==> config.mk <==
export PLATFORM = ihp-sg13g2
export DESIGN_NAME = axis_hex_tx
export DESIGN_NICKNAME = d
export VERILOG_FILES = /design/src/rtl/axis_hex_pkg.sv /design/src/rtl/hex_nibble_to_ascii.sv /design/src/rtl/axis_hex_tx.sv
export SDC_FILE = /design/constraint.sdc
export NUM_CORES = 1
export LEC_CHECK = 0
export BUFFER_PORTS_ARGS = -buffer_cell sg13g2_buf_4
export CELL_PAD_IN_SITES_DETAIL_PLACEMENT = 1
export CELL_PAD_IN_SITES_GLOBAL_PLACEMENT = 2
export CORE_MARGIN = 20
export CORE_UTILIZATION = 34
export CTS_CLUSTER_SIZE = 7
export DETAILED_ROUTE_END_ITERATION = 8
export GPL_ROUTABILITY_DRIVEN = 1
export PLACE_DENSITY = 0.77
export SYNTH_ARGS = -nofsm -noshare
export SYNTH_HDL_FRONTEND = slang
export SYNTH_SLANG_ARGS = --single-unit
==> constraint.sdc <==
create_clock -name aclk_i -period 1.4 [get_ports aclk_i]
set_clock_uncertainty 0.15 [all_clocks]
set_input_delay 0.28 -clock aclk_i [delete_from_list [all_inputs] [get_ports aclk_i]]
set_output_delay 0.28 -clock aclk_i [all_outputs]
set_load 0.02 [all_outputs]
==> src/rtl/axis_hex_pkg.sv <==
// Shared types and ASCII constants for the AXI-Stream hex transmitter.
package axis_hex_pkg;

  typedef enum logic [1:0] {
    IDLE  = 2'd0,
    DIGIT = 2'd1,
    CR    = 2'd2,
    LF    = 2'd3
  } state_e;

  localparam logic [7:0] ASCII_CR = 8'h0D;
  localparam logic [7:0] ASCII_LF = 8'h0A;
  localparam logic [7:0] ASCII_0  = 8'h30;
  localparam logic [7:0] ASCII_A  = 8'h41;

endpackage

==> src/rtl/hex_nibble_to_ascii.sv <==
// Combinational conversion of one 4-bit nibble to its uppercase ASCII hex digit.
module hex_nibble_to_ascii
  import axis_hex_pkg::*;
(
  input  logic [3:0] nibble_i,
  output logic [7:0] ascii_o
);

  always_comb begin
    if (nibble_i < 4'd10) ascii_o = ASCII_0 + {4'd0, nibble_i};
    else                  ascii_o = ASCII_A + {4'd0, nibble_i} - 8'd10;
  end

endmodule

==> src/rtl/axis_hex_tx.sv <==
// Converts each input word into an ASCII hex frame (MSB nibble first, optional CR LF).
// Handshake: a beat transfers on a rising edge where valid & ready are both high; valid never depends on ready.
module axis_hex_tx
  import axis_hex_pkg::*;
#(
  parameter int DATA_WIDTH   = 16,
  parameter int INCLUDE_CRLF = 1
) (
  input  logic                  aclk_i,
  input  logic                  arst_ni,
  input  logic                  s_axis_tvalid_i,
  output logic                  s_axis_tready_o,
  input  logic [DATA_WIDTH-1:0] s_axis_tdata_i,
  output logic                  m_axis_tvalid_o,
  input  logic                  m_axis_tready_i,
  output logic [7:0]            m_axis_tdata_o,
  output logic                  m_axis_tlast_o,
  output logic [11:0]           m_axis_tuser_o,
  output state_e                dbg_state_o
);

  localparam int NIBBLES = DATA_WIDTH / 4;
  localparam int IDX_W   = (NIBBLES > 1) ? $clog2(NIBBLES) : 1;
  localparam logic [IDX_W-1:0] TOP_IDX = IDX_W'(NIBBLES - 1);
  localparam bit CRLF = (INCLUDE_CRLF != 0);

  generate
    if (DATA_WIDTH < 4 || DATA_WIDTH > 64 || (DATA_WIDTH % 4) != 0) begin : g_bad_width
      $error("axis_hex_tx: DATA_WIDTH must be a multiple of 4 in 4..64");
    end
  endgenerate

  state_e                state_q, state_d;
  logic [DATA_WIDTH-1:0] data_q, data_d;
  logic [IDX_W-1:0]      idx_q, idx_d, next_idx;
  logic                  tvalid_q, tvalid_d;
  logic                  tready_q, tready_d;
  logic [7:0]            tdata_q, tdata_d;
  logic                  tlast_q, tlast_d;
  logic [11:0]           tuser_q, tuser_d;
  logic                  out_hs;

  logic [DATA_WIDTH-1:0] data_shifted;
  logic [7:0]            in_ascii, next_ascii;

  assign next_idx     = idx_q - IDX_W'(1);
  assign data_shifted = data_q >> {next_idx, 2'b00};
  assign out_hs       = tvalid_q & m_axis_tready_i;

  // First digit is converted straight from the input so it is ready the cycle after accept.
  hex_nibble_to_ascii u_in_conv (
    .nibble_i (s_axis_tdata_i[DATA_WIDTH-1 -: 4]),
    .ascii_o  (in_ascii)
  );

  hex_nibble_to_ascii u_next_conv (
    .nibble_i (data_shifted[3:0]),
    .ascii_o  (next_ascii)
  );

  always_comb begin
    state_d = state_q;
    data_d  = data_q;
    idx_d   = idx_q;
    tdata_d = tdata_q;
    tlast_d = tlast_q;
    tuser_d = tuser_q;
    case (state_q)
      IDLE: begin
        if (s_axis_tvalid_i && tready_q) begin
          state_d = DIGIT;
          data_d  = s_axis_tdata_i;
          idx_d   = TOP_IDX;
          tdata_d = in_ascii;
          tlast_d = (NIBBLES == 1) && !CRLF;
        end
      end
      DIGIT: begin
        if (out_hs) begin
          if (idx_q == '0) begin
            if (CRLF) begin
              state_d = CR;
              tdata_d = ASCII_CR;
              tlast_d = 1'b0;
            end else begin
              state_d = IDLE;
              tdata_d = 8'h00;
              tlast_d = 1'b0;
              tuser_d = tuser_q + 12'd1;
            end
          end else begin
            idx_d   = next_idx;
            tdata_d = next_ascii;
            tlast_d = (next_idx == '0) && !CRLF;
          end
        end
      end
      CR: begin
        if (out_hs) begin
          state_d = LF;
          tdata_d = ASCII_LF;
          tlast_d = 1'b1;
        end
      end
      LF: begin
        if (out_hs) begin
          state_d = IDLE;
          tdata_d = 8'h00;
          tlast_d = 1'b0;
          tuser_d = tuser_q + 12'd1;
        end
      end
      default: state_d = IDLE;
    endcase
    // Handshake flags are registered copies of the next state's decode.
    tvalid_d = (state_d != IDLE);
    tready_d = (state_d == IDLE);
  end

  always_ff @(posedge aclk_i or negedge arst_ni) begin
    if (!arst_ni) begin
      state_q  <= IDLE;
      data_q   <= '0;
      idx_q    <= '0;
      tvalid_q <= 1'b0;
      tready_q <= 1'b1;
      tdata_q  <= 8'h00;
      tlast_q  <= 1'b0;
      tuser_q  <= 12'd0;
    end else begin
      state_q  <= state_d;
      data_q   <= data_d;
      idx_q    <= idx_d;
      tvalid_q <= tvalid_d;
      tready_q <= tready_d;
      tdata_q  <= tdata_d;
      tlast_q  <= tlast_d;
      tuser_q  <= tuser_d;
    end
  end

  assign s_axis_tready_o = tready_q;
  assign m_axis_tvalid_o = tvalid_q;
  assign m_axis_tdata_o  = tdata_q;
  assign m_axis_tlast_o  = tlast_q;
  assign m_axis_tuser_o  = tuser_q;
  assign dbg_state_o     = state_q;

endmodule

==> results of run 1 <==
-- cells in the mapped netlist --
| master | number | area (um^2) |
|---|---|---|
| and3_1 | 1 | 12.70 |
| nor2_1 | 8 | 58.06 |
| buf_2 | 1 | 9.072 |
| mux4_1 | 4 | 152.4 |
| or2_1 | 2 | 18.14 |
| tielo | 1 | 7.258 |
| nand4_1 | 1 | 10.89 |
| xor2_1 | 3 | 43.55 |
| a21oi_1 | 9 | 81.65 |
| a221oi_1 | 2 | 29.03 |
| inv_1 | 9 | 48.99 |
| nor4_1 | 1 | 10.89 |
| nor2b_1 | 6 | 54.43 |
| mux2_1 | 16 | 290.3 |
| buf_8 | 2 | 47.17 |
| xnor2_1 | 11 | 159.7 |
| and4_1 | 3 | 43.55 |
| nand2b_1 | 3 | 27.22 |
| and2_1 | 3 | 27.22 |
| a21o_1 | 2 | 25.40 |
| dfrbpq_1 | 41 | 2009 |
| nand2_1 | 15 | 108.9 |
| a22oi_1 | 2 | 21.70 |
| nor3_1 | 3 | 27.22 |
| buf_1 | 9 | 65.32 |
| nand3b_1 | 2 | 25.40 |
| nand3_1 | 6 | 54.43 |
| or4_1 | 2 | 29.03 |
| o21ai_1 | 14 | 127.0 |
-- flip-flops by register name, summed over array words and instances (netlist names) --
| name | cells |
|---|---|
| data_q | 16 |
| m_axis_tuser_o | 12 |
| m_axis_tdata_o | 6 |
| dbg_state_o | 2 |
| idx_q | 2 |
| m_axis_tlast_o | 1 |
| m_axis_tvalid_o | 1 |
| s_axis_tready_o | 1 |
-- final cells by class --
class | count | area [um^2] | share of cell area [%]
Sequential cell | 41 | 2012 | 44.94
Multi-Input combinational cell | 119 | 1439 | 32.13
Timing Repair Buffer | 66 | 802.0 | 17.91
Clock buffer | 9 | 130.6 | 2.917
Inverter | 9 | 48.99 | 1.094
Clock inverter | 7 | 38.10 | 0.8509
Tie cell | 1 | 7.258 | 0.1621
-- worst paths after layout --
check                                   startpoint                  to  slack [ns]  cells past startpoint
min in group asynchronous                  arst_ni          data_q[10]        0.11                      1
worst min register to register  m_axis_tuser_o[11]  m_axis_tuser_o[11]        0.14                      1
max in group asynchronous                  arst_ni            idx_q[1]        0.68                      3
worst min-delay path             s_axis_tdata_i[7]           data_q[7]        0.08                      2
worst max register to register      dbg_state_o[0]   m_axis_tdata_o[5]        0.12                      6
worst max-delay path                dbg_state_o[0]   m_axis_tdata_o[5]        0.12                      6
-- power by group through the flow --
| stage | clock network (mW) | registers [mW] | logic, mW |
|---|---|---|---|
| floorplan | 0 | 2.42 | 0.941 |
| global placement | 0 | 2.43 | 1.50 |
| detailed placement | 0 | 2.44 | 1.51 |
| CTS | 0.549 | 2.42 | 1.52 |
| global route | 0.584 | 2.45 | 1.64 |
| finish | 0.528 | 2.41 | 1.50 |
-- repair_timing --
| action | 4_1_cts | 5_1_grt |
|---|---|---|
| gates resized for setup | 0 | 2 |
| endpoints found under the setup margin | 0 | 2 |
| endpoints found under the hold margin | 0 | 0 |
| setup buffers | 0 | 0 |
-- worst max-delay path, delay by kind of cell, from the launching register on --
family | cells | cell delay (ns)
muxes | 1 | 0.21
and+or+nand+nor | 2 | 0.22
DFF | 1 | 0.23
AOI/OAI and AO/OA | 1 | 0.04
buffers and inverters | 2 | 0.30
-- cell families (layout without fill, tap and decap cells) --
logic type             after synthesis  after routing  synth area share [%]
buffers and inverters               21             91                 4.705
multiplexers                        20             20                 12.21
AO/OA/AOI/OAI                       29             29                 7.856
flip-flops                          41             41                 55.41
AND/OR/NAND/NOR                     56             56                 14.01
other                                1              1                0.2002
XOR/XNOR                            14             14                 5.606
-- metal layers --
metal / up-vias / global-route usage (%)
Metal1: 799 / -
Metal4: 3 / 0
Metal5: - / 0
Metal2: 673 / 12.20
Metal3: 21 / 7.749
-- through the flow --
step / setup WS, ns / total power [mW] / std cells / util (%)
CTS: 0.04130 / 4.487 / 252 / 44.32
floorplan: -0.03005 / 3.365 / 182 / -
finish: 0.1245 / 4.431 / 252 / 44.36
global placement: 0.04957 / 3.927 / 236 / 42.65
global route: 0.03466 / 4.674 / 252 / 44.36
detailed placement: 0.02257 / 3.949 / 236 / 42.65
==> flow_summary.toml, run 1 <==
[global_routing]
overflow = 0
grt_pass1_wl_mm = 10.62
grt_usage_pct = 4.858
grt_max_degree = 9
antenna_found_initial = 0
grt_pass1_vias = 1663

[yosys]
syn_nets = 202
synth_area_um2 = 3625
syn_area_per_cell_um2 = 19.92
yosysWarnings = 1
synth_cells = 182
ys_seq_area_share_pct = 55.41
synth-seq-cells = 41
ys_types = 29

[outcome]
status = "finished clean"

[route]
drcViolationCount = 0
highest-signal-layer = "Metal5"
drtIter0Drc = 59
metal4_length_um = 114
route.metal3.wl_mm = 3.129
routed_wl_mm = 6.884
viasPerCell = 5.937
wl_metal2_mm = 3.630
vias = 1496
first_pass_iters = 4
detail-route-antenna-nets = 0
wire_per_inst_um = 27.32

[layout]
final_cell_mix = "52 x buf_4, 39 x dfrbpq_1, 17 x buf_1"
area_growth_pct = 23.52
nets = 267
drive_above_1_share_pct = 23.81
n_antenna_cell = 0
finalInstanceArea_um2 = 4478
final_common_cell = "buf_4"
n_fill_cell = 675

[clock_network]
clkTransAtPathRegs_ns = 0.05
cts_root_buf = "buf_4"
cts_buffers = 9
clockBufferDepth = 2
htree_levels = 3
clk_latency_ns = 0.23
cts.sink_count = 41
postCtsHoldBufs = 0
cts_tree = "done"

[floorplanning]
die_w_um = 143.3
dieHeight_um = 143.3
core_um2 = 10100
io_pins = 45
taps = 0
row_count = 26
initial_core_util_pct = 35.91
die_area_um2 = 20520

[job]
drv_cap = 0

[placed_design]
hpwl_mm = 5.523
portBuffers = 43
place_congestion = 0.4973
placed_cell_area_um2 = 4306

[critical_path]
max_stage_delay_ns = 0.23
cp_slowest_cell = "dfrbpq_1"
required_ns = 1.35
crit_chain = "or2_1, mux2_1, buf_1, buf_2, nand2_1, o21ai_1"
crit_type = "reg2reg"
path_max_fanout = 7
crit_path_start_kind = "register"
endpoint_kind = "register"
crit_arrival_ns = 1.23

[power_and_ir_drop]
p_switching_mw = 1.192
switching_share_pct = 26.91
irDropWorstVdd_mv = 9.985
power.share.clock_pct = 11.9
p_seq_share_pct = 54.3
pwr-share-comb_pct = 33.8
p_int_mw = 3.238
power_leakage_nw = 359.6
pwr_density_cell_nw_per_um2 = 989.5

[sta]
tns_ns = 0
slew_headroom_pct = 90.61
rsz0062_at_grt = "false"
slew_viol_final = 0
whs_ns = 0.08412
hold_viol_final = 0
worstMarginPinSlew_ns = 0.2356
fanout_violations = 0
finalCriticalPeriod_ns = 1.276
max_freq_ghz = 0.7840
setup_viol = 0
fin_crit_sh_pct = 91.11

[min_path]
holdCritPathClass = "in2reg"
No activity file was read; power rests on OpenSTA's default activity.
==> inputs of run 2 (changes only) <==
--- a/config.mk
+++ b/config.mk
@@ -13,7 +13,7 @@
 export CTS_CLUSTER_SIZE = 7
 export DETAILED_ROUTE_END_ITERATION = 8
 export GPL_ROUTABILITY_DRIVEN = 1
-export PLACE_DENSITY = 0.77
+export PLACE_DENSITY_LB_ADDON = 0.1
 export SYNTH_ARGS = -nofsm -noshare
 export SYNTH_HDL_FRONTEND = slang
 export SYNTH_SLANG_ARGS = --single-unit
==> run 2 against run 1 <==
Maximum frequency fell by 2.5%. First-iteration DRC count rose by 34%. Worst setup slack got worse by 0.033 ns. Non-clock buffer count rose by 1. Register-to-register slack barely moved. Combinational power barely moved. Critical path depth fell by 3. Utilization barely moved. Count of clock-buffer cells in the layout did not move. Final cell count rose by 0.40%. Critical path type is now reg2out. Largest power group unchanged. Highest routed layer is now Metal4.
==> flow_summary.toml, run 2 (synthesis gave the netlist of run 1 again) <==
[clock_network]
clkTransAtPathRegs_ns = 0.04
cts_tree = "done"
cts.sink_count = 41
cts_root_buf = "buf_4"
clk_latency_ns = 0.23
postCtsHoldBufs = 0
cts_buffers = 9
htree_levels = 3
clockBufferDepth = 2

[global_routing]
overflow = 0
grt_pass1_wl_mm = 11.26
grt_max_degree = 9
antenna_found_initial = 0
grt_pass1_vias = 1693
grt_usage_pct = 5.164

[sta]
worstMarginPinSlew_ns = 0.2266
max_freq_ghz = 0.7640
setup_viol = 0
rsz0062_at_grt = "false"
fanout_violations = 0
fin_crit_sh_pct = 93.49
slew_headroom_pct = 90.96
slew_viol_final = 0
hold_viol_final = 0
finalCriticalPeriod_ns = 1.309

[layout]
final_common_cell = "buf_4"
finalInstanceArea_um2 = 4476
largest_register_ffs = 16
top_register = "data_q"
area_growth_pct = 23.47
nets = 268
regArea_um2 = 2012
final_cell_mix = "52 x buf_4, 39 x dfrbpq_1, 23 x buf_1"
n_antenna_cell = 0
n_fill_cell = 666
multi_input_area_um2 = 1439
drive_above_1_share_pct = 21.74

[critical_path]
required_ns = 0.97
crit_path_start_kind = "register"
endpoint_kind = "primary output"
crit_arrival_ns = 0.88
path_max_fanout = 6
crit_type = "reg2out"

[power_and_ir_drop]
power_leakage_nw = 361.0
power_mw = 4.437
irDropWorstVdd_mv = 6.938
pwr_density_cell_nw_per_um2 = 991.4

[route]
viasPerCell = 5.937
vias = 1502
wire_per_inst_um = 28.17
first_pass_iters = 4
routed_wl_mm = 7.128
drtIter0Drc = 79
drcViolationCount = 0
detail-route-antenna-nets = 0

[floorplanning]
core_um2 = 10100
row_count = 26
die_area_um2 = 20520
taps = 0
die_w_um = 143.3
dieHeight_um = 143.3
initial_core_util_pct = 35.91
io_pins = 45

[placed_design]
hpwl_mm = 5.833
placed_cell_area_um2 = 4295
portBuffers = 43
place_congestion = 0.4987

[min_path]
holdCritPathClass = "in2reg"

[outcome]
status = "finished clean"

[job]
drv_cap = 0
## run 2: stage by stage
step                 TNS [ns]  utilization, %  setup slack (ns)  instances  hold WS (ns)
global placement            0           42.54           0.03248        236        0.1250
floorplan            -0.03005               -          -0.03005        182        0.1123
detailed placement  -0.005624           42.54         -0.005624        236        0.1364
CTS                         0           44.21           0.05071        252       0.07988
finish                      0           44.34           0.09112        253       0.08943
global route                0           44.34           0.01772        253       0.06383
## run 2: power breakdown
| part | switching (mW) | internal (mW) |
|---|---|---|
| Combinational | 0.717 | 0.795 |
| Clock | 0.271 | 0.251 |
| Sequential | 0.209 | 2.19 |
| Total | 1.20 | 3.24 |
## run 2: timing repair
item                       4_1_cts  5_1_grt
setup endpoints to repair        0        2
resized for setup                0        2
setup buffers                    0        1
## run 2: area by class of cell
| class | instances | area share (%) |
|---|---|---|
| clock buffer | 9 | 2.919 |
| inverter | 9 | 1.094 |
| multi-input combinational | 119 | 32.14 |
| timing repair buffer | 67 | 17.88 |
| sequential | 41 | 44.95 |
| tie | 1 | 0.1621 |
| clock inverter | 7 | 0.8512 |
## run 2: critical path, cell delays in order (launching register included)
cell and delay, ns:
dfrbpq_1 0.19, buf_1 0.14, buf_1 0.17, buf_4 0.15
## run 2: worst paths after layout
| check | from | end | depth (start not counted) | slack, ns |
|---|---|---|---|---|
| max in group asynchronous | arst_ni | m_axis_tlast_o | 2 | 0.70 |
| setup reg to reg | idx_q[1] | m_axis_tdata_o[6] | 6 | 0.12 |
| min in group asynchronous | arst_ni | dbg_state_o[1] | 1 | 0.11 |
| hold / removal | s_axis_tdata_i[4] | data_q[4] | 2 | 0.09 |
| hold reg to reg | m_axis_tuser_o[11] | m_axis_tuser_o[11] | 1 | 0.14 |
| setup / recovery | dbg_state_o[1] | dbg_state_o[1] | 3 | 0.09 |
## run 2: metal layers
metal	track usage, %	wire [um]
Metal5	0	0
Metal4	0	49
Metal2	12.82	3779
Metal3	8.348	3300
